Note: the PDK is modified. The flow below ran on ASAP7 with modified .lib files, in which the cells' delays, pin capacitances and power were randomly rescaled. The results are therefore not those of the original ASAP7. The other PDK files (.lef, .gds, wire RC) are unchanged.

<file path="src/rtl/float_pkg.sv">
// Shared widths, state encoding and the packed single-precision layout
// used by the float normalization stage.
package float_pkg;

    localparam int unsigned EXP_W   = 8;
    localparam int unsigned MAN_W   = 23;
    localparam int unsigned EXP_MAX = 255;
    localparam int unsigned BIAS    = 127;

    typedef enum logic [1:0] {
        IDLE  = 2'd0,
        SHIFT = 2'd1,
        DONE  = 2'd2
    } state_t;

    typedef struct packed {
        logic             sign;
        logic [EXP_W-1:0] exp;
        logic [MAN_W-1:0] frac;
    } fp32_t;

endpackage

</file>
<file path="src/rtl/float_normalizer_if.sv">
// Valid/ready bundle between the adder mantissa datapath, the normalizer
// and its consumer.
interface float_normalizer_if;
    import float_pkg::*;

    logic                 in_valid;
    logic                 in_ready;
    logic                 in_sign;
    logic [EXP_W-1:0]     in_exp;
    logic [MAN_W+1:0]     in_mant;
    logic                 out_valid;
    logic                 out_ready;
    logic [31:0]          out_result;
    logic                 out_exception;

    modport slave (
        input  in_valid, in_sign, in_exp, in_mant, out_ready,
        output in_ready, out_valid, out_result, out_exception
    );

    modport master (
        output in_valid, in_sign, in_exp, in_mant, out_ready,
        input  in_ready, out_valid, out_result, out_exception
    );

endinterface

</file>
<file path="src/rtl/carrySelectAdder.sv">
// Carry-select adder: ripple lower half, upper half precomputed for both
// carry values and selected by the lower-half carry.
module carrySelectAdder #(
    parameter int unsigned W = 8
) (
    input  logic [W-1:0] a,
    input  logic [W-1:0] b,
    input  logic         cin,
    output logic [W-1:0] sum,
    output logic         cout
);

    localparam int unsigned LO = W / 2;
    localparam int unsigned HI = W - LO;

    logic [LO:0] lo_sum;
    logic [HI:0] hi_sum0;
    logic [HI:0] hi_sum1;

    always_comb begin
        lo_sum  = {1'b0, a[LO-1:0]} + {1'b0, b[LO-1:0]} + {{LO{1'b0}}, cin};
        hi_sum0 = {1'b0, a[W-1:LO]} + {1'b0, b[W-1:LO]};
        hi_sum1 = {1'b0, a[W-1:LO]} + {1'b0, b[W-1:LO]} + {{HI{1'b0}}, 1'b1};
        if (lo_sum[LO]) begin
            sum  = {hi_sum1[HI-1:0], lo_sum[LO-1:0]};
            cout = hi_sum1[HI];
        end else begin
            sum  = {hi_sum0[HI-1:0], lo_sum[LO-1:0]};
            cout = hi_sum0[HI];
        end
    end

endmodule

</file>
<file path="src/rtl/float_normalizer.sv">
// Multi-cycle normalizer: shifts the adder mantissa one bit per cycle until
// the hidden bit is set or the exponent floor is hit, then packs an fp32 word.
module float_normalizer
    import float_pkg::*;
(
    input  logic                clk,
    input  logic                rst,
    float_normalizer_if.slave   bus
);

    state_t           state_q, state_d;
    logic             sign_q, sign_d;
    logic [EXP_W:0]   exp_q, exp_d;
    logic [MAN_W+1:0] mant_q, mant_d;
    logic             in_ready_q, in_ready_d;
    logic             out_valid_q, out_valid_d;
    logic [31:0]      result_q, result_d;
    logic             exception_q, exception_d;

    logic [EXP_W-1:0] add_a, add_b, add_sum;
    logic             add_cout;
    logic             exc_c;
    fp32_t            packed_c;

    // One adder serves both the carry increment (b=0) and the shift decrement (b=~1)
    carrySelectAdder #(.W(EXP_W)) u_exp_adder (
        .a    (add_a),
        .b    (add_b),
        .cin  (1'b1),
        .sum  (add_sum),
        .cout (add_cout)
    );

    always_comb begin
        add_a = (state_q == IDLE) ? bus.in_exp : exp_q[EXP_W-1:0];
        add_b = (state_q == SHIFT) ? ~EXP_W'(1) : '0;
    end

    // Exception covers both an all-ones input exponent and a carry overflow
    always_comb begin
        exc_c         = (exp_q >= (EXP_W+1)'(EXP_MAX));
        packed_c.sign = sign_q;
        packed_c.exp  = mant_q[MAN_W] ? exp_q[EXP_W-1:0] : '0;
        packed_c.frac = mant_q[MAN_W-1:0];
    end

    always_comb begin
        state_d     = state_q;
        sign_d      = sign_q;
        exp_d       = exp_q;
        mant_d      = mant_q;
        out_valid_d = out_valid_q;
        result_d    = result_q;
        exception_d = exception_q;

        case (state_q)
            IDLE: begin
                if (bus.in_valid && in_ready_q) begin
                    sign_d  = bus.in_sign;
                    exp_d   = {1'b0, bus.in_exp};
                    mant_d  = bus.in_mant;
                    state_d = DONE;
                    if (bus.in_exp == EXP_W'(EXP_MAX)) begin
                        state_d = DONE;
                    end else if (bus.in_mant == '0) begin
                        state_d = DONE;
                    end else if (bus.in_mant[MAN_W+1]) begin
                        mant_d = bus.in_mant >> 1;
                        exp_d  = {add_cout, add_sum};
                    end else if (bus.in_mant[MAN_W]) begin
                        state_d = DONE;
                    end else if (bus.in_exp <= EXP_W'(1)) begin
                        state_d = DONE;
                    end else begin
                        state_d = SHIFT;
                    end
                end
            end
            SHIFT: begin
                mant_d = mant_q << 1;
                exp_d  = {1'b0, add_sum};
                if (mant_q[MAN_W-1] || (add_sum == EXP_W'(1))) begin
                    state_d = DONE;
                end
            end
            DONE: begin
                if (!out_valid_q) begin
                    out_valid_d = 1'b1;
                    exception_d = exc_c;
                    result_d    = (exc_c || (mant_q == '0)) ? 32'h0 : 32'(packed_c);
                end else if (bus.out_ready) begin
                    out_valid_d = 1'b0;
                    state_d     = IDLE;
                end
            end
            default: state_d = IDLE;
        endcase

        in_ready_d = (state_d == IDLE);
    end

    always_ff @(posedge clk) begin
        if (rst) begin
            state_q     <= IDLE;
            sign_q      <= 1'b0;
            exp_q       <= '0;
            mant_q      <= '0;
            in_ready_q  <= 1'b0;
            out_valid_q <= 1'b0;
            result_q    <= '0;
            exception_q <= 1'b0;
        end else begin
            state_q     <= state_d;
            sign_q      <= sign_d;
            exp_q       <= exp_d;
            mant_q      <= mant_d;
            in_ready_q  <= in_ready_d;
            out_valid_q <= out_valid_d;
            result_q    <= result_d;
            exception_q <= exception_d;
        end
    end

    assign bus.in_ready      = in_ready_q;
    assign bus.out_valid     = out_valid_q;
    assign bus.out_result    = result_q;
    assign bus.out_exception = exception_q;

endmodule

</file>
<file path="src/flat_wrapper.sv">
// flat-port wrapper written by rule: the top's interface ports become plain ports
module float_normalizer_flat import float_pkg::*;
  (clk, rst, bus_in_valid, bus_in_sign, bus_in_exp, bus_in_mant, bus_out_ready, bus_in_ready, bus_out_valid, bus_out_result, bus_out_exception);
  float_normalizer_if bus_i ();
  input  logic clk;
  input  logic rst;
  input wire logic [$bits(bus_i.in_valid)-1:0] bus_in_valid;
  input wire logic [$bits(bus_i.in_sign)-1:0] bus_in_sign;
  input wire logic [$bits(bus_i.in_exp)-1:0] bus_in_exp;
  input wire logic [$bits(bus_i.in_mant)-1:0] bus_in_mant;
  input wire logic [$bits(bus_i.out_ready)-1:0] bus_out_ready;
  output wire logic [$bits(bus_i.in_ready)-1:0] bus_in_ready;
  output wire logic [$bits(bus_i.out_valid)-1:0] bus_out_valid;
  output wire logic [$bits(bus_i.out_result)-1:0] bus_out_result;
  output wire logic [$bits(bus_i.out_exception)-1:0] bus_out_exception;
  assign bus_i.in_valid = bus_in_valid;
  assign bus_i.in_sign = bus_in_sign;
  assign bus_i.in_exp = bus_in_exp;
  assign bus_i.in_mant = bus_in_mant;
  assign bus_i.out_ready = bus_out_ready;
  assign bus_in_ready = bus_i.in_ready;
  assign bus_out_valid = bus_i.out_valid;
  assign bus_out_result = bus_i.out_result;
  assign bus_out_exception = bus_i.out_exception;
  float_normalizer u_core (.clk(clk), .rst(rst), .bus(bus_i));
endmodule
</file>
<file path="config.mk">
export PLATFORM = asap7
export DESIGN_NAME = float_normalizer_flat
export DESIGN_NICKNAME = d
export VERILOG_FILES = /design/src/rtl/float_pkg.sv /design/src/rtl/float_normalizer_if.sv /design/src/rtl/carrySelectAdder.sv /design/src/rtl/float_normalizer.sv /design/src/flat_wrapper.sv
export SDC_FILE = /design/constraint.sdc
export NUM_CORES = 1
export LEC_CHECK = 0
export ABC_AREA = 1
export BC_NLDM_LIB_FILES = /design/modified/asap7sc7p5t_AO_RVT_FF_nldm_211120.lib /design/modified/asap7sc7p5t_INVBUF_RVT_FF_nldm_220122.lib /design/modified/asap7sc7p5t_OA_RVT_FF_nldm_211120.lib /design/modified/asap7sc7p5t_SIMPLE_RVT_FF_nldm_211120.lib /design/modified/asap7sc7p5t_SEQ_RVT_FF_nldm_220123.lib
export BUFFER_PORTS_ARGS = -buffer_cell BUFx2_ASAP7_75t_R
export CORE_UTILIZATION = 30
export CORNER = BC
export CTS_BUF_LIST = BUFx16f_ASAP7_75t_R
export CTS_CLUSTER_DIAMETER = 8
export DETAILED_ROUTE_END_ITERATION = 7
export GPL_TIMING_DRIVEN = 0
export PLACE_DENSITY_LB_ADDON = 0.05
export SYNTH_ARGS = -nofsm -noshare
export SYNTH_HDL_FRONTEND = slang
export SYNTH_SLANG_ARGS = --single-unit
</file>
<file path="constraint.sdc">
# times in ps, capacitances in fF
create_clock -name clk -period 571 [get_ports clk]
set_input_delay 28.55 -clock clk [delete_from_list [all_inputs] [get_ports clk]]
set_output_delay 28.55 -clock clk [all_outputs]
set_load 1 [all_outputs]
</file>
<file path="asap7_excerpts/config.mk">
# Some lines of asap7/config.mk
# A value set with ?= is a default, which the design's own settings replace.
export DONT_USE_CELLS          = *x1p*_ASAP7* *xp*_ASAP7*
export DONT_USE_CELLS          += SDF* ICG*
export IO_PLACER_H             ?= M4
export IO_PLACER_V             ?= M5
export PLACE_DENSITY ?= 0.60
export MIN_ROUTING_LAYER       ?= M2
export MIN_CLK_ROUTING_LAYER   ?= M4
export MAX_ROUTING_LAYER       ?= M7
</file>
<file path="asap7_excerpts/tech.lef">
# Some lines of asap7/lef/asap7_tech_1x_201209.lef
LAYER M2
  TYPE ROUTING ;
  DIRECTION HORIZONTAL ;
  WIDTH 0.018 ;
  PITCH 0.045 0.036 ;
END M2
LAYER M3
  TYPE ROUTING ;
  DIRECTION VERTICAL ;
  PITCH 0.036 ;
  WIDTH 0.018 ;
END M3
LAYER M4
  TYPE ROUTING ;
  DIRECTION HORIZONTAL ;
  PITCH 0.048 ;
  WIDTH 0.024 ;
END M4
LAYER M5
  TYPE ROUTING ;
  DIRECTION VERTICAL ;
  PITCH 0.048 ;
  WIDTH 0.024 ;
END M5
LAYER M6
  TYPE ROUTING ;
  DIRECTION HORIZONTAL ;
  PITCH 0.064 ;
  WIDTH 0.032 ;
END M6
LAYER M7
  TYPE ROUTING ;
  DIRECTION VERTICAL ;
  PITCH 0.064 ;
  WIDTH 0.032 ;
  TYPE ROUTING ;
  DIRECTION VERTICAL ;
END M7
# Some lines of asap7/lef/asap7sc7p5t_28_R_1x_220121a.lef
SITE asap7sc7p5t
  CLASS CORE ;
  SIZE 0.054 BY 0.270 ;
END asap7sc7p5t
</file>
<file path="asap7_excerpts/setRC.tcl">
# Some lines of asap7/setRC.tcl
# Resistance in kohm and capacitance in fF, per um of wire. Final timing uses extracted values instead.
set_layer_rc -layer M2 -resistance 4.62311E-02 -capacitance 1.84542E-01
set_layer_rc -layer M3 -resistance 3.63251E-02 -capacitance 1.53955E-01
set_layer_rc -layer M4 -resistance 2.03083E-02 -capacitance 1.89434E-01
set_layer_rc -layer M5 -resistance 1.93005E-02 -capacitance 1.71593E-01
set_layer_rc -layer M6 -resistance 1.18619E-02 -capacitance 1.76146E-01
set_layer_rc -layer M7 -resistance 1.25311E-02 -capacitance 1.47030E-01
set_wire_rc -signal -resistance 3.23151E-02 -capacitance 1.73323E-01
set_wire_rc -clock -resistance 5.13971E-02 -capacitance 1.44549E-01
</file>
<file path="asap7_excerpts/modified/cells.lib">
/* modified .lib: these are not the original PDK's values */
/* Excerpt of the modified library that the flow read. Cells: for some kinds of gate, the type with
   the most instances after synthesis of the first run. It also covers part of the worst setup path
   after synthesis of the first run. Some of that path's arcs have their delay table, with only the
   index points near the path's slews and loads. Where several tables fit an arc's edges, the
   slowest sets its delay; tables that set no delay on this path are left out. The other tables are
   samples, cut to their first index points. All files have the units and conditions of the first.
   Everything else is left out. */
/* /design/modified/asap7sc7p5t_AO_RVT_FF_nldm_211120.lib (modified) */
library (asap7sc7p5t_AO_RVT_FF_nldm_211120) {
  delay_model : table_lookup;
  capacitive_load_unit (1,ff);
  leakage_power_unit : "1pW";
  time_unit : "1ps";
  voltage_unit : "1V";
  input_threshold_pct_fall : 50;
  input_threshold_pct_rise : 50;
  nom_voltage : 0.77;
  output_threshold_pct_fall : 50;
  output_threshold_pct_rise : 50;
  slew_lower_threshold_pct_fall : 10;
  slew_lower_threshold_pct_rise : 10;
  slew_upper_threshold_pct_fall : 90;
  slew_upper_threshold_pct_rise : 90;
  lu_table_template (delay_template_7x7_x1) {
    variable_1 : input_net_transition;
    variable_2 : total_output_net_capacitance;
  }
  power_lut_template (power_template_7x7_x1) {
    variable_1 : input_transition_time;
    variable_2 : total_output_net_capacitance;
  }
  cell (AO21x1_ASAP7_75t_R) {
    area : 0.08748;
    leakage_power () {
      value : 57.4106;
    }
    pin (Y) {
      direction : output;
      function : "(A1 * A2) + (B)";
      timing () {
        related_pin : "A1";
        timing_sense : positive_unate;
        timing_type : combinational;
        cell_fall (delay_template_7x7_x1) {
          index_1 ("5, 10, 20");
          index_2 ("1.44, 2.88, 5.76");
          values ( \
            "16.2767, 20.0219, 26.8764", \
            "17.753, 21.503, 28.3625", \
            "20.6182, 24.3753, 31.2402" \
          );
        }
      }
      internal_power () {
        related_pin : "B";
        when : "(!A1 * !A2)";
        rise_power (power_template_7x7_x1) {
          index_1 ("5, 10, 20");
          index_2 ("0.72, 1.44");
          values ( \
            "0.125809, 0.131727", \
            "0.119768, 0.124638", \
            "0.116231, 0.120646" \
          );
        }
      }
    }
    pin (A1) {
      direction : input;
      capacitance : 0.79361;
    }
    pin (A2) {
      direction : input;
      capacitance : 0.811741;
    }
    pin (B) {
      direction : input;
      capacitance : 0.812113;
    }
  }
}
/* /design/modified/asap7sc7p5t_INVBUF_RVT_FF_nldm_220122.lib (modified) */
library (asap7sc7p5t_INVBUF_RVT_FF_nldm_211120) {
  lu_table_template (delay_template_7x7_x1) {
    variable_1 : input_net_transition;
    variable_2 : total_output_net_capacitance;
  }
  cell (BUFx2_ASAP7_75t_R) {
    area : 0.0729;
    leakage_power () {
      value : 66.9735;
    }
    pin (Y) {
      direction : output;
      function : "A";
    }
    pin (A) {
      direction : input;
      capacitance : 0.744384;
    }
  }
  cell (BUFx6f_ASAP7_75t_R) {
    area : 0.1458;
    pin (Y) {
      direction : output;
      function : "A";
      timing () {
        related_pin : "A";
        timing_sense : positive_unate;
        timing_type : combinational;
        cell_fall (delay_template_7x7_x1) {
          index_1 ("10, 20");
          index_2 ("5.76, 11.52, 23.04");
          values ( \
            "9.73967, 11.5343, 14.6881", \
            "11.7551, 13.5168, 16.6689" \
          );
        }
      }
    }
    pin (A) {
      direction : input;
      capacitance : 1.71978;
    }
  }
  cell (INVx1_ASAP7_75t_R) {
    area : 0.04374;
    leakage_power () {
      value : 30.6592;
    }
    pin (Y) {
      direction : output;
      function : "!A";
    }
    pin (A) {
      direction : input;
      capacitance : 0.690553;
    }
  }
  cell (INVx4_ASAP7_75t_R) {
    area : 0.08748;
    pin (Y) {
      direction : output;
      function : "!A";
      timing () {
        related_pin : "A";
        timing_sense : negative_unate;
        timing_type : combinational;
        cell_rise (delay_template_7x7_x1) {
          index_1 ("10, 20, 40");
          index_2 ("5.76, 11.52, 23.04");
          values ( \
            "7.79583, 11.3242, 18.2435", \
            "10.2233, 14.3779, 21.3593", \
            "13.5369, 19.1301, 27.5794" \
          );
        }
      }
    }
    pin (A) {
      direction : input;
      capacitance : 2.61923;
    }
  }
}
/* /design/modified/asap7sc7p5t_OA_RVT_FF_nldm_211120.lib (modified) */
library (asap7sc7p5t_OA_RVT_FF_nldm_211120) {
  lu_table_template (delay_template_7x7_x1) {
    variable_1 : input_net_transition;
    variable_2 : total_output_net_capacitance;
  }
  power_lut_template (power_template_7x7_x1) {
    variable_1 : input_transition_time;
    variable_2 : total_output_net_capacitance;
  }
  cell (OA21x2_ASAP7_75t_R) {
    area : 0.10206;
    leakage_power () {
      value : 118.393;
    }
    pin (Y) {
      direction : output;
      function : "(A1 * B) + (A2 * B)";
      timing () {
        related_pin : "A1";
        timing_sense : positive_unate;
        timing_type : combinational;
        cell_rise (delay_template_7x7_x1) {
          index_1 ("5, 10, 20");
          index_2 ("1.44, 2.88, 5.76");
          values ( \
            "16.0957, 18.7, 23.1608", \
            "17.5997, 20.2046, 24.662", \
            "20.4832, 23.0613, 27.5096" \
          );
        }
      }
      internal_power () {
        related_pin : "B";
        when : "(!A1 * A2)";
        rise_power (power_template_7x7_x1) {
          index_1 ("5, 10");
          index_2 ("1.44, 2.88");
          values ( \
            "0.283008, 0.296105", \
            "0.275318, 0.287546" \
          );
        }
      }
    }
    pin (A1) {
      direction : input;
      capacitance : 0.593623;
    }
    pin (A2) {
      direction : input;
      capacitance : 0.62255;
    }
    pin (B) {
      direction : input;
      capacitance : 0.610868;
    }
  }
}
/* /design/modified/asap7sc7p5t_SIMPLE_RVT_FF_nldm_211120.lib (modified) */
library (asap7sc7p5t_SIMPLE_RVT_FF_nldm_250407) {
  lu_table_template (delay_template_7x7) {
    variable_1 : input_net_transition;
    variable_2 : total_output_net_capacitance;
  }
  cell (AND2x2_ASAP7_75t_R) {
    area : 0.08748;
    cell_leakage_power : 81.3367;
    leakage_power () {
      value : 81.3367;
    }
    pin (Y) {
      direction : output;
      function : "(A * B)";
    }
    pin (A) {
      direction : input;
      capacitance : 0.723875;
    }
    pin (B) {
      direction : input;
      capacitance : 0.738574;
    }
  }
  cell (AND4x1_ASAP7_75t_R) {
    area : 0.10206;
    pin (Y) {
      direction : output;
      function : "(A * B * C * D)";
      timing () {
        related_pin : "D";
        timing_sense : positive_unate;
        timing_type : combinational;
        cell_rise (delay_template_7x7) {
          index_1 ("5, 10, 20");
          index_2 ("1.44, 2.88, 5.76");
          values ( \
            "17.0995, 20.4889, 26.3655", \
            "17.5154, 20.9006, 26.7794", \
            "18.2432, 21.6258, 27.5073" \
          );
        }
      }
    }
    pin (A) {
      direction : input;
      capacitance : 0.841715;
    }
    pin (B) {
      direction : input;
      capacitance : 0.78574;
    }
    pin (C) {
      direction : input;
      capacitance : 0.783502;
    }
    pin (D) {
      direction : input;
      capacitance : 0.806472;
    }
  }
  cell (NAND2x1_ASAP7_75t_R) {
    area : 0.08748;
    cell_leakage_power : 77.4042;
    leakage_power () {
      value : 77.4042;
    }
    pin (Y) {
      direction : output;
      function : "(!A) + (!B)";
      timing () {
        related_pin : "A";
        timing_sense : negative_unate;
        timing_type : combinational;
        cell_rise (delay_template_7x7) {
          index_1 ("5, 10, 20");
          index_2 ("0.72, 1.44");
          values ( \
            "8.06514, 10.1475", \
            "9.76974, 11.8645", \
            "12.7861, 15.2785" \
          );
        }
      }
    }
    pin (A) {
      direction : input;
      capacitance : 1.14372;
    }
    pin (B) {
      direction : input;
      capacitance : 1.14538;
    }
  }
  cell (NOR2x1_ASAP7_75t_R) {
    area : 0.08748;
    cell_leakage_power : 40.3682;
    leakage_power () {
      value : 40.3682;
    }
    pin (Y) {
      direction : output;
      function : "(!A * !B)";
    }
    pin (A) {
      direction : input;
      capacitance : 1.22017;
    }
    pin (B) {
      direction : input;
      capacitance : 1.23669;
    }
  }
  cell (NOR3x2_ASAP7_75t_R) {
    area : 0.2916;
    pin (Y) {
      direction : output;
      function : "(!A * !B * !C)";
      timing () {
        related_pin : "B";
        timing_sense : negative_unate;
        timing_type : combinational;
        cell_rise (delay_template_7x7) {
          index_1 ("10, 20, 40");
          index_2 ("1.44, 2.88, 5.76");
          values ( \
            "6.76378, 8.17019, 10.8755", \
            "7.88242, 9.54898, 12.5226", \
            "9.36838, 11.4136, 14.9295" \
          );
        }
      }
    }
    pin (A) {
      direction : input;
      capacitance : 3.24853;
    }
    pin (B) {
      direction : input;
      capacitance : 3.17569;
    }
    pin (C) {
      direction : input;
      capacitance : 2.94771;
    }
  }
  cell (OR4x1_ASAP7_75t_R) {
    area : 0.10206;
    cell_leakage_power : 42.3399;
    leakage_power () {
      value : 42.3399;
    }
    pin (Y) {
      direction : output;
      function : "(A) + (B) + (C) + (D)";
      timing () {
        related_pin : "A";
        timing_sense : positive_unate;
        timing_type : combinational;
        cell_rise (delay_template_7x7) {
          index_1 ("5, 10");
          index_2 ("0.72, 1.44, 2.88");
          values ( \
            "10.3712, 12.5125, 16.5285", \
            "11.853, 13.997, 18.0247" \
          );
        }
      }
    }
    pin (A) {
      direction : input;
      capacitance : 0.617514;
    }
    pin (B) {
      direction : input;
      capacitance : 0.576826;
    }
    pin (C) {
      direction : input;
      capacitance : 0.575594;
    }
    pin (D) {
      direction : input;
      capacitance : 0.592616;
    }
  }
  cell (XOR2x1_ASAP7_75t_R) {
    area : 0.17496;
    pin (Y) {
      direction : output;
      function : "(A * !B) + (!A * B)";
      timing () {
        related_pin : "B";
        timing_sense : positive_unate;
        timing_type : combinational;
        when : "!A";
        cell_rise (delay_template_7x7) {
          index_1 ("10, 20");
          index_2 ("0.72, 1.44, 2.88, 5.76");
          values ( \
            "12.711, 14.3684, 17.5483, 23.7674", \
            "14.3644, 16.0858, 19.3348, 25.6397" \
          );
        }
      }
    }
    pin (A) {
      direction : input;
      capacitance : 1.76847;
    }
    pin (B) {
      direction : input;
      capacitance : 1.7648;
    }
  }
  cell (XOR2x2_ASAP7_75t_R) {
    area : 0.16038;
    cell_leakage_power : 149.834;
    leakage_power () {
      value : 149.834;
    }
    pin (Y) {
      direction : output;
      function : "(A * !B) + (!A * B)";
    }
    pin (A) {
      direction : input;
      capacitance : 1.03566;
    }
    pin (B) {
      direction : input;
      capacitance : 1.12501;
    }
  }
}
/* /design/modified/asap7sc7p5t_SEQ_RVT_FF_nldm_220123.lib (modified) */
library (asap7sc7p5t_SEQ_RVT_FF_nldm_220123) {
  lu_table_template (delay_template_7x7) {
    variable_1 : input_net_transition;
    variable_2 : total_output_net_capacitance;
  }
  power_lut_template (passive_power_template_7x1) {
    variable_1 : input_transition_time;
  }
  cell (DFFHQNx1_ASAP7_75t_R) {
    area : 0.2916;
    leakage_power () {
      value : 93.4328;
    }
    pin (QN) {
      direction : output;
      function : "IQN";
      timing () {
        related_pin : "CLK";
        timing_sense : non_unate;
        timing_type : rising_edge;
        cell_fall (delay_template_7x7) {
          index_1 ("5, 10");
          index_2 ("2.88, 5.76, 11.52");
          values ( \
            "30.3428, 36.8106, 47.5983", \
            "31.4593, 37.9264, 48.7033" \
          );
        }
      }
    }
    pin (CLK) {
      direction : input;
      capacitance : 0.53245;
      internal_power () {
        when : "(!D * !QN)";
        fall_power (passive_power_template_7x1) {
          index_1 ("5, 10, 20");
          values ( \
            "0.82483, 0.818172, 0.812246" \
          );
        }
      }
    }
    pin (D) {
      direction : input;
      capacitance : 0.633777;
    }
    ff (IQN,IQNN) {
      clocked_on : "CLK";
      next_state : "!D";
    }
  }
}
</file>
Results with the modified .lib:
# --- Cells and area after synthesis of the first run, for the excerpt's cell types ---
synth_cell_usage:
  columns: ["cell_type", "count", "area_um2"]
  rows:
  - ["INVx1", 84, 3.674]
  - ["DFFHQNx1", 72, 20.995]
  - ["AO21x1", 60, 5.249]
  - ["OA21x2", 44, 4.491]
  - ["NOR2x1", 38, 3.324]
  - ["AND2x2", 32, 2.799]
  - ["BUFx2", 23, 1.677]
  - ["AND4x1", 10, 1.021]
  - ["OR4x1", 7, 0.714]
  - ["NOR3x2", 4, 1.166]
  - ["XOR2x2", 4, 0.642]
  - ["NAND2x1", 4, 0.350]
  - ["BUFx6f", 3, 0.437]
  - ["XOR2x1", 1, 0.175]
  - ["INVx4", 1, 0.087]
  - ["types not in the excerpt (25)", 126, 15.163]
  - ["total", 513, 61.965]

# --- Cell delays on the worst setup path before layout of the first run ---
# OpenSTA, ideal clock, no wires.
synth_launch:
  path_kind: "register to register"
  launch_clock_arrival_ps: 0.0
synth_arcs:
  columns: ["cell_type", "arc", "edges", "input_transition_ps", "fanout", "load_fF", "arc_delay_ps"]
  rows:
  - ["DFFHQNx1", "CLK->QN", "rise->fall", 0.0, 5, 7.78, 39.5]
  - ["INVx4", "A->Y", "fall->rise", 34.7, 4, 6.35, 13.2]
  - ["NOR2x2", "B->Y", "rise->fall", 16.2, 3, 4.84, 9.3]
  - ["BUFx6f", "A->Y", "fall->fall", 11.7, 10, 11.29, 11.8]
  - ["AO21x1", "A1->Y", "fall->fall", 8.5, 1, 1.59, 17.7]
  - ["AOI21x1", "B->Y", "fall->rise", 11.3, 1, 1.76, 12.1]
  - ["XOR2x1", "B->Y", "rise->rise", 16.3, 2, 1.99, 16.7]
  - ["AND4x1", "D->Y", "rise->rise", 15.3, 1, 2.49, 20.4]
  - ["NOR2x2", "B->Y", "rise->fall", 14.5, 2, 4.21, 8.4]
  - ["NOR3x2", "B->Y", "fall->rise", 11.0, 2, 2.84, 8.3]
  - ["NOR2x1", "B->Y", "rise->fall", 10.8, 1, 1.23, 6.1]
  - ["NOR2x1", "B->Y", "fall->rise", 10.0, 1, 1.24, 6.2]
  - ["NOR2x1", "B->Y", "rise->fall", 8.1, 1, 2.49, 7.7]
  - ["NOR2x2", "B->Y", "fall->rise", 12.6, 1, 0.63, 4.7]
synth_capture:
  t_arrival_ps: 182.0
  t_required_ps: 560.1
  slack_ps: 378.1

Results with the modified .lib:
==> metrics.md, run 1 <==
| Metric | Value |
|---|---|
| Hold WC Path Type | in -> reg |
| CTS tree | built |
| TNS Setup | 0 ps |
| Final hold vios | 0 |
| Vias in the first global route | 4383 |
| Register Area | 21.00 um2 |
| Crit Path Class | reg -> reg |
| Die area | 268.0 um2 |
| CP Capture Type | flop |
| Share of cells above drive strength 1 | a little over two fifths |
| Power per cell area | 9098 nW/um2 |
| IO Port Bufs | roughly 70 |
| Initial Utilization | 30.84% |
| Total routed wirelength | 1638 um |
| WL/cell | 2.330 um |
| Crit-path cells | INVx4 > NOR2x2 > INVx3 > AO21x1 > INVx2 > NOR2x1 > NOR2x1 > NOR2x1 > NAND2x2 > NOR2x2 > NAND2x2 > NOR3x2 > NOR2x1 > NOR2x1 > NOR2x1 > NOR2x2 |
| Post-route clock skew | 3.945 ps |
| # IOs | 73 |
| Tcrit/Tclk final | 36.17% |
| Pre-CTS setup slack | ~360 ps |
| GPL Wtd Cong | 0.5557 |
| Syn_area_per_cell | 0.1208 um2 |
| Number of DRC markers in iteration 0 | between 60 and 70 |
| Flops & latches, synth | 72 |
| Synth Cell Area | roughly 62 um2 |
| Placement Rows | 52 |
| RSZ-0062 raised after global routing | no |
| CTS H-tree depth | 3 |
| First-pass GRT wire length | 2414 um |
| Mapped Cells | a little over 500 |
| Fin crit period | roughly 210 ps |
| Outcome | complete, no violations |
| Worst slew pin tran | 58.03 ps |
| Setup WS post-layout | roughly 360 ps |
| Critical-path top delay cell | DFFHQNx1 |
| Hold-fix buffers, CTS | 0 |
| Multi-input logic area | 34.47 um2 |
| Worst EP required | 593 ps |
| Fmax achieved | 4.842 GHz |
| ANT cells | 0 |
| Fin nets | 633 |
| Max-cap viol count | 0 |
| Clk Latency, worst-skew pair | 27 ps |
| Crit path max fanout | 9 |
| Syn. warnings | 1 |
| Clock transition at path regs | between 6 and 7 ps |
| Via/cell ratio | 6.788 |
| CP dominant cell by count | NOR2x1 |
| Die height | ~16 um |
| Setup bufs post-CTS | 0 |
| ANT nets after route | 0 |
| Area share of fa/ha/maj cells after synthesis | 0% |
| Leak pwr | 36.98 nW |
| Global Route Usage Sum | around 7.4% |
| Fin. max-slew vios | 0 |
| Grt ovf | 0 |
| Startpoint types | flop |
| Vias post-DR | 4772 |
| Largest net degree at the start of global routing | 12 |
| Resized Gates After CTS | 0 |
| Final Setup Violations | 0 |
| TritonRoute pass-1 iters | 4 |
| Synth Flop Type | DFFHQNx1 |
| Die X | 16.37 um |
| HPWL after DPL | 1279 um |
| Crit-path max cell delay | 44 ps |
| Inserted Clock Buffers | 9 |
| Max clock buf depth | 2 |
| Main combinational cell family by area after synthesis | compound AO/OA/AOI/OAI gates |
| XOR/XNOR Fraction of Synth Area | under 10% |
| Post-Syn Nets | between 500 and 600 |
| Sequential cell area fraction in the yosys report | 33.88% |
| Worst VDD drop | 0.002521 V |
| DRC viols | 0 |
| Post-synth ARST share | 0% |
| Root buffer cell | BUFx16f |
| Sink Count | 72 |
| Simple-Gate Fraction of Synth Area | between 20% and 30% |
| Synth unique cells | 40 |
| Compound-Gate Fraction of Synth Area | 30.38% |
| Std-Cell Core Area | between 200 and 250 um2 |
| Area growth syn-to-layout | 18.47% |
| Crit path DAT | 228 ps |
| Max_slew headroom | between 80% and 90% |
| Filler cell count | 1041 |
## cells in the final DEF (no fill, tap or decap), types with 3 or more instances in the layout
cell,Yosys,layout
BUFx2,23,94
INVx1,84,86
DFFHQNx1,72,72
AO21x1,60,60
OA21x2,44,44
NOR2x1,38,38
AND2x2,32,32
OA211x2,31,31
AO22x1,24,24
AND3x1,15,15
AND4x1,10,10
NOR2x2,9,9
INVx2,6,9
BUFx16f,0,9
NOR3x1,8,8
OR4x1,7,7
AOI21x1,5,5
NAND2x1,4,4
OAI21x1,4,4
NOR3x2,4,4
XOR2x2,4,4
BUFx6f,3,3
AND3x2,3,3
OA22x2,3,3
## worst max-delay path, delay by kind of cell (launching register included)
family | cells | cell delay, ps
buffers and inverters | 3 | 32
AO/OA/AOI/OAI | 1 | 20
flip-flops | 1 | 44
AND/OR/NAND/NOR | 12 | 101
## routing by layer
metal  up-vias  global-route usage (%)  routed length (um)
M1        1897                       -                   -
M2        2606                   19.00                 773
M3         222                   13.22                 707
M4          47                   2.391                 110
M5           0                   1.900                  47
M6           0                       0                   0
M7           -                       0                   0
## logic make-up after synthesis
group                     after synthesis
buffers and inverters                 120
xor gates and xnor gates                6
DFF                                    72
and+or+nand+nor                       138
AOI/OAI and AO/OA                     177
## synthesized netlist by cell type, types with 5 or more instances
master	number	share of area, %
AND4x1	10	1.6
OR4x1	7	1.2
AND2x2	32	4.5
NOR3x1	8	2.1
NOR2x1	38	5.4
AO21x1	60	8.5
INVx2	6	0.56
NOR2x2	9	2.1
AO22x1	24	5.1
BUFx2	23	2.7
INVx1	84	5.9
AND3x1	15	2.1
AOI21x1	5	0.94
OA211x2	31	5.8
DFFHQNx1	72	34
OA21x2	44	7.2
## where the power goes
group / internal, mW / switching [mW]
clock: 0.156 / 0.0952
combinational: 0.0827 / 0.0792
sequential: 0.244 / 0.0111
total: 0.482 / 0.185
## stage by stage
| stage | hold slack [ps] | cell area, um2 | std cells | power, mW | util [%] |
|---|---|---|---|---|---|
| 2_1_floorplan | 30.39 | 61.97 | 513 | 0.3904 | - |
| 3_3_place_gp | 31.48 | 70.17 | 688 | 0.4211 | 34.93 |
| 3_5_place_dp | 31.64 | 70.17 | 688 | 0.4211 | 34.93 |
| 4_1_cts | 15.17 | 73.41 | 703 | 0.6720 | 36.54 |
| 5_1_grt | 16.69 | 73.41 | 703 | 0.6846 | 36.54 |
| 6_report | 16.31 | 73.41 | 703 | 0.6679 | 36.54 |
## area by class of cell
type	count	area share (%)
Tap cell	104	4.131
Clock inverter	6	0.4767
Multi-Input combinational cell	321	46.95
Sequential cell	72	28.60
Timing Repair Buffer	71	7.051
Inverter	92	5.700
Buffer	28	3.158
Clock buffer	9	3.932
## state kept, by name, summed over array words and instances, names as in the netlist
register and cells:
u_core.bus.out_result 32, u_core.mant_q 25, u_core.exp_q 9, u_core.state_q 2, u_core.bus.in_ready 1, u_core.bus.out_exception 1, u_core.bus.out_valid 1, u_core.sign_q 1
## path summary, 6_finish.rpt
| check | from | endpoint | slack [ps] | depth (start not counted) |
|---|---|---|---|---|
| min | bus_in_sign | u_core.sign_q$_SDFFE_PP0P_ | 16 | 2 |
| min reg2reg | u_core.exp_q[8]$_SDFFE_PP0P_ | u_core.exp_q[8]$_SDFFE_PP0P_ | 32 | 2 |
| max reg2reg | u_core.state_q[1]$_SDFF_PP0_ | u_core.state_q[1]$_SDFF_PP0_ | 364 | 16 |
| max | u_core.state_q[1]$_SDFF_PP0_ | u_core.state_q[1]$_SDFF_PP0_ | 364 | 16 |
(Power assumes the default switching activity.)
==> inputs of run 2 (changes only) <==
--- a/config.mk
+++ b/config.mk
@@ -5,7 +5,7 @@
 export SDC_FILE = /design/constraint.sdc
 export NUM_CORES = 1
 export LEC_CHECK = 0
-export ABC_AREA = 1
+export ABC_AREA = 0
 export BC_NLDM_LIB_FILES = /design/modified/asap7sc7p5t_AO_RVT_FF_nldm_211120.lib /design/modified/asap7sc7p5t_INVBUF_RVT_FF_nldm_220122.lib /design/modified/asap7sc7p5t_OA_RVT_FF_nldm_211120.lib /design/modified/asap7sc7p5t_SIMPLE_RVT_FF_nldm_211120.lib /design/modified/asap7sc7p5t_SEQ_RVT_FF_nldm_220123.lib
 export BUFFER_PORTS_ARGS = -buffer_cell BUFx2_ASAP7_75t_R
 export CORE_UTILIZATION = 30
==> constraint.sdc (replaced) <==
# times in ps, capacitances in fF
create_clock -name clk -period 166 [get_ports clk]
set_input_delay 8.3 -clock clk [delete_from_list [all_inputs] [get_ports clk]]
set_output_delay 8.3 -clock clk [all_outputs]
set_load 1 [all_outputs]
Results with the modified .lib:
==> run 2 against run 1 <==
- the flow now finishes with violations (setup timing)
- register-to-register slack worse by 400 ps
- critical endpoint is now u_core.state_q[0]$_SDFF_PP0_
- power grew to 3.5 times the previous value
- synthesized cell count is 4.3% lower
- first-iteration DRC count is 29% higher
- largest cell class unchanged
- combinational power grew to 3.3 times the previous value
- setup slack worse by 400 ps
==> metrics.md, run 2 <==
| Metric | Value |
|---|---|
| Crit path DAT | 226 ps (-2 ps) |
| Clk Latency, worst-skew pair | 28 ps (about the same) |
| IO Port Bufs | 71 (unchanged) |
| Fin nets | 640 (+1.1%) |
| Hold Startpoint | bus_in_sign |
| Root buffer cell | BUFx16f |
| Global Route Usage Sum | 7.547% (+0.10 points) |
| Synth unique cells | 34 (-15%) |
| Commonest non-fill, non-tap cell in the layout | BUFx2 |
| Total routed wirelength | 1647 um (+0.55%) |
| Top cells by area, synth | DFFHQNx1, AND2x2, OAI22x1 |
| R2r worst-path depth | 7 (-9) |
| Fin crit period | 201.7 ps (-4.808 ps) |
| Outcome | finished, violations left |
| Synth Cell Area | 60.36 um2 (-2.6%) |
| Final Setup Violations | 55 (+55) |
| # IOs | 73 (unchanged) |
| Reg2reg setup slack | -36 ps (-400 ps) |
| Max_slew headroom | 84.62% (+2.8 points) |
| Post-route clock skew | 3.545 ps (-0.3999 ps) |
| Placement Rows | 52 (unchanged) |
| WL/cell | 2.316 um (-0.58%) |
| CTS H-tree depth | 3 (unchanged) |
| Final hold vios | 0 (unchanged) |
| Area growth syn-to-layout | 27.01% |
| Sink Count | 72 (unchanged) |
| RSZ-0062 raised after global routing | yes |
| Power per cell area | 30260 nW/um2 (+230%) |
| Hold WC Path Type | in -> reg |
| HPWL after DPL | 1235 um (-3.4%) |
| Crit path to | u_core.state_q[0]$_SDFF_PP0_ |
| CTS tree | built |
| Post-synth top cells | DFFHQNx1, INVx1, AND2x2 |
| Via/cell ratio | 6.966 (+2.6%) |
| Hold-fix buffers, CTS | 0 (unchanged) |
| Leak pwr | 41.43 nW (+12%) |
| Syn_area_per_cell | 0.1229 um2 (+1.8%) |
| Max-cap viol count | 0 (unchanged) |
| Startpoint types | flop |
| Post-synth ARST share | 0% (unchanged) |
| Reg2reg end | u_core.state_q[0]$_SDFF_PP0_ |
| Pre-CTS setup slack | -54.15 ps (-415.4 ps) |
| Failing checks | setup timing |
| Syn. warnings | 1 (unchanged) |
| TritonRoute pass-1 iters | 4 (unchanged) |
| Setup WS post-layout | -35.71 ps (-400.2 ps) |
| Sequential cell area fraction in the yosys report | 34.78% (+0.90 points) |
| Final Power | 2.320 mW (+250%) |
| Flops & latches, synth | 72 (unchanged) |
| Synth Flop Type | DFFHQNx1 |
| Post-Syn Nets | 529 (-4.0%) |
| Largest net degree at the start of global routing | 14 (+2) |
| Worst EP required | 190 ps (-403 ps) |
| Crit path max fanout | 10 (+1) |
| TNS Setup | -367.5 ps (-367.5 ps) |
| CP Capture Type | flop |
| GPL Wtd Cong | 0.5723 (+3.0%) |
| DRC viols | 0 (unchanged) |
| Die area | 261.9 um2 (-2.3%) |
| Share of cells above drive strength 1 | 49.09% (+6.4 points) |
| Tcrit/Tclk final | 121.5% (+85 points) |
| Dominant cell type by area after synthesis | DFFHQNx1 |
| Crit Path Class | reg -> reg |
| Max clock buf depth | 2 (unchanged) |
| Most instantiated library cell after synthesis | DFFHQNx1 |
| Fmax achieved | 4.957 GHz (+2.4%) |
| Initial Utilization | 30.39% (-0.45 points) |
| Yosys top cell area share | 34.78% (+0.90 points) |
| Die X | 16.18 um (-1.1%) |
| Die height | 16.18 um (-1.1%) |
| Inserted Clock Buffers | 9 (unchanged) |
| ANT cells | 0 (unchanged) |
| Commonest cells after routing, fill and taps aside | BUFx2, DFFHQNx1, INVx1 |
| Grt ovf | 0 (unchanged) |
| Worst r2r src | u_core.state_q[1]$_SDFF_PP0_ |
| Vias in the first global route | 4515 (+3.0%) |
| Clock transition at path regs | 8 ps (+2 ps) |
| Max reg flops | 32 (unchanged) |
| Worst VDD drop | 0.008858 V (+250%) |
| Worst slew pin tran | 49.22 ps (-8.810 ps) |
| Number of DRC markers in iteration 0 | 84 (+29%) |
| Fin. max-slew vios | 0 (unchanged) |
| First-pass GRT wire length | 2474 um (+2.5%) |
| ANT nets after route | 0 (unchanged) |
| Vias post-DR | 4953 (+3.8%) |
| Std-Cell Core Area | 198.6 um2 (-1.1%) |
| CP Launch Point | u_core.state_q[1]$_SDFF_PP0_ |
| Mapped Cells | 491 (-4.3%) |
[run 2: cell types whose count changed after synthesis, sizes merged, moves of 6 or more]
cell / previous run / this run
NOR2: 47 / 4
AND2: 33 / 65
OAI22: 2 / 33
AO221: 1 / 25
AO22: 24 / 1
INV: 92 / 73
OA211: 31 / 14
AO21: 61 / 46
NOR3: 12 / 0
NAND2: 6 / 17
OA21: 44 / 33
AND3: 19 / 9
BUF: 28 / 38
OR3: 1 / 7
[run 2: repair_timing]
action	in CTS	in global routing
endpoints found under the setup margin	50	59
gates resized for setup	34	15
cloned	1	0
pin swaps	22	18
endpoints found under the hold margin	0	0
setup buffers	22	11
[run 2: how the worst min path moves through the flow]
stage / cells after the start / slack, ps / endpoint
after global placement: 2 / 30 / u_core.sign_q$_SDFFE_PP0P_
after detailed placement: 2 / 30 / u_core.sign_q$_SDFFE_PP0P_
after CTS: 2 / 1 / u_core.sign_q$_SDFFE_PP0P_
after global routing: 2 / 3 / u_core.sign_q$_SDFFE_PP0P_
final: 2 / 3 / u_core.sign_q$_SDFFE_PP0P_
after floorplan: 1 / 22 / u_core.sign_q$_SDFFE_PP0P_
[run 2: final cells by class]
cell class	count	area, um2
multi-input combinational	308	33.78
clock inverter	7	0.5832
inverter	73	3.368
timing repair buffer	104	8.675
clock buffer	9	2.887
buffer	34	3.310
sequential	72	21.02
tap	104	3.033
fill	1049	122.0
[run 2: layer usage]
metal / up-vias / track usage, % / routed length, um
M1: 1955 / - / -
M2: 2720 / 19.49 / 781
M3: 225 / 13.26 / 711
M4: 53 / 1.898 / 101
M5: 0 / 2.389 / 52
M6: 0 / 0 / 0
M7: - / 0 / 0
[run 2: critical path, stage by stage, from the launching register on]
cell      delay [ps]
DFFHQNx1          29
BUFx6f            12
INVx8              8
OR5x1             32
OA211x2           30
OR5x1             35
AO221x1           26
AO32x1            24
[run 2: kinds of logic after synthesis]
family                    after synthesis  synth area share (%)
AOI/OAI and AO/OA                     172                 33.62
buffers and inverters                 111                 10.29
xor gates and xnor gates                5                 1.329
and+or+nand+nor                       131                 19.98
DFF                                    72                 34.78
[run 2: through the flow]
step	hold slack (ps)	instance area [um2]	utilization (%)	std cells
final	3.432	76.66	38.59	711
after global routing	2.909	76.66	38.59	711
after CTS	1.453	75.50	38.01	703
after detailed placement	29.93	68.89	34.68	666
after global placement	30.18	68.89	34.68	666
after floorplan	22.10	60.68	-	491
[run 2: where the power goes]
group	leakage, nW	switching [mW]	internal (mW)	total, mW
Clock	2.66	0.360	0.557	0.917
Combinational	31.4	0.229	0.302	0.532
Sequential	7.36	0.0522	0.819	0.871
Total	41.4	0.641	1.68	2.32
==> inputs of run 3 (changes only) <==
--- a/config.mk
+++ b/config.mk
@@ -12,9 +12,11 @@
 export CORNER = BC
 export CTS_BUF_LIST = BUFx16f_ASAP7_75t_R
 export CTS_CLUSTER_DIAMETER = 8
+export CTS_CLUSTER_SIZE = 8
 export DETAILED_ROUTE_END_ITERATION = 7
 export GPL_TIMING_DRIVEN = 0
 export PLACE_DENSITY_LB_ADDON = 0.05
+export SETUP_SLACK_MARGIN = 10.0
 export SYNTH_ARGS = -nofsm -noshare
 export SYNTH_HDL_FRONTEND = slang
 export SYNTH_SLANG_ARGS = --single-unit
Results with the modified .lib:
==> run 3 against run 2 <==
- the run still ends with setup timing unresolved
- routed wire length grew 0.49%
- power decreased by 0.84%
- utilization grew 0.18 points
- design area increased by 0.46%
- combinational power up 1%
- sequential share of layout area fell by 0.12 points
- clock skew down 0.98 ps
- worst hold slack got worse by 0.089 ps
- count of clock-buffer cells in the layout unchanged
- sequential power about the same
- register-to-register slack got worse by 5 ps
- critical path depth did not move
- highest routed layer unchanged
==> metrics.md, run 3 (synthesized netlist as in run 2, its figures left out) <==
| Metric | Value |
|---|---|
| ANT cells | 0 (unchanged) |
| Crit path DAT | 229 ps (+4 ps) |
| Largest net degree at the start of global routing | 13 (-1) |
| Vias in the first global route | 4606 (+2.0%) |
| DRC viols | 0 (unchanged) |
| Fmax achieved | 4.834 GHz (-2.5%) |
| Max clock buf depth | 2 (unchanged) |
| Area growth syn-to-layout | 27.59% |
| Sink Count | 72 (unchanged) |
| Critical-path top delay cell | OR5x1 |
| Final hold vios | 0 (unchanged) |
| Final Power | 2.300 mW (-0.84%) |
| Fin crit period | 206.9 ps (+5.154 ps) |
| CP Capture Type | flop |
| RSZ-0062 raised after global routing | yes |
| Share of cells above drive strength 1 | 49.34% (+0.25 points) |
| Worst slew pin tran | 42.47 ps (-6.754 ps) |
| Total routed wirelength | 1655 um (+0.49%) |
| M4 WL post-DR | 136 um (+35%) |
| Outcome | finished, violations left |
| Tcrit/Tclk final | 124.6% (+3.1 points) |
| # IOs | 73 (unchanged) |
| Max-cap viol count | 0 (unchanged) |
| Crit Path Class | reg -> reg |
| Max_slew headroom | 86.73% (+2.1 points) |
| Fin nets | 644 (+0.63%) |
| WL M3 | 695 um (-2.3%) |
| Commonest cells after routing, fill and taps aside | BUFx2, DFFHQNx1, INVx1 |
| Hold WC Path Type | in -> reg |
| Die area | 261.9 um2 (unchanged) |
| Final Setup Violations | 31 (-44%) |
| IO Port Bufs | 71 (unchanged) |
| Inserted Clock Buffers | 9 (unchanged) |
| Leak pwr | 41.78 nW (+0.85%) |
| Max reg flops | 32 (unchanged) |
| Initial Utilization | 30.39% (unchanged) |
| Fin. max-slew vios | 0 (unchanged) |
| TritonRoute pass-1 iters | 4 (unchanged) |
| CP dominant cell by count | OR5x1 |
| Hold-fix buffers, CTS | 0 (unchanged) |
| Crit-path cells | BUFx5 > INVx5 > OR5x1 > OA211x2 > OR5x1 > AO221x1 > AO32x1 |
| CTS H-tree depth | 3 (unchanged) |
| Worst VDD drop | 0.009123 V (+3.0%) |
| WL/cell | 2.318 um (about the same) |
| Global Route Usage Sum | 7.674% (+0.13 points) |
| Worst EP required | 188 ps (about the same) |
| Startpoint types | flop |
| Vias post-DR | 4996 (+0.87%) |
| Final core area utilization | 38.77% (+0.18 points) |
| Power per cell area | 29870 nW/um2 (-1.3%) |
| ANT nets after route | 0 (unchanged) |
| Die height | 16.18 um (unchanged) |
| Clk Latency, worst-skew pair | 27 ps (about the same) |
| Clock transition at path regs | 7 ps (-2 ps) |
| Number of DRC markers in iteration 0 | 153 (+82%) |
| Failing checks | setup timing |
| Commonest non-fill, non-tap cell in the layout | BUFx2 |
| Crit path max fanout | 10 (unchanged) |
| CTS tree | built |
| Reg2reg setup slack | -41 ps (-5 ps) |
| Post-route clock skew | 2.561 ps (-0.9841 ps) |
| Setup WS post-layout | -40.87 ps (-5.154 ps) |
| DRT M2 WL | 775 um (-0.77%) |
| HPWL after DPL | 1234 um (-0.12%) |
| Crit-path max cell delay | 36 ps (about the same) |
| GPL Wtd Cong | 0.5782 (+1.0%) |
| Top Metal Used | M5 |
| First-pass GRT wire length | 2508 um (+1.4%) |
| Root buffer cell | BUFx16f |
| Std-Cell Core Area | 198.6 um2 (unchanged) |
| Placement Rows | 52 (unchanged) |
| Die X | 16.18 um (unchanged) |
| Grt ovf | 0 (unchanged) |
| Via/cell ratio | 6.997 (+0.44%) |
run 3: power by group:
group | internal (mW) | switching (mW) | leakage (nW)
logic | 0.309 | 0.230 | 31.9
registers | 0.819 | 0.0518 | 7.36
clock network | 0.547 | 0.343 | 2.55
run 3: layer usage:
layer	vias up	track usage (%)
M7	-	0
M6	0	0
M5	0	2.280
M4	52	2.301
M3	271	13.04
M2	2711	20.13
M1	1962	-
run 3: cell type report:
class                      instances  area, um2
buffer                            38      3.835
tap                              104      3.033
inverter                          73      3.353
clock inverter                     6     0.4520
timing repair buffer             104      8.733
sequential                        72      21.02
fill                            1054      121.6
clock buffer                       9      2.887
multi-input combinational        308      33.69
run 3: critical path, delay by kind of cell (launching register included):
kind                   cells  cell delay, ps
and+or+nand+nor            2              69
AOI/OAI and AO/OA          3              82
buffers and inverters      2              24
DFF                        1              26
run 3: timing repair:
| action | 4_1_cts | 5_1_grt |
|---|---|---|
| cloned | 1 | 2 |
| setup buffers | 17 | 13 |
| setup endpoints to repair | 60 | 66 |
| pin swaps | 10 | 34 |
| resized for setup | 24 | 18 |
run 3: worst paths after layout:
check / cells past startpoint / from / end
setup / recovery: 7 / u_core.state_q[1]$_SDFF_PP0_ / u_core.state_q[0]$_SDFF_PP0_
hold reg to reg: 2 / u_core.exp_q[8]$_SDFFE_PP0P_ / u_core.exp_q[8]$_SDFFE_PP0P_
setup reg to reg: 7 / u_core.state_q[1]$_SDFF_PP0_ / u_core.state_q[0]$_SDFF_PP0_
hold / removal: 2 / bus_in_sign / u_core.sign_q$_SDFFE_PP0P_
run 3: metrics by stage:
stage	cell area [um2]	hold WS (ps)	setup TNS [ps]	instances	setup WS [ps]
finish	77.01	3.343	-298.1	714	-40.87
detailed placement	69.33	30.27	-559.4	666	-54.69
global route	77.01	1.721	-516.1	714	-44.08
global placement	69.33	30.22	-576.2	666	-55.84
CTS	75.00	2.551	-263.4	699	-39.80
floorplan	61.12	22.10	-202.2	491	-40.67
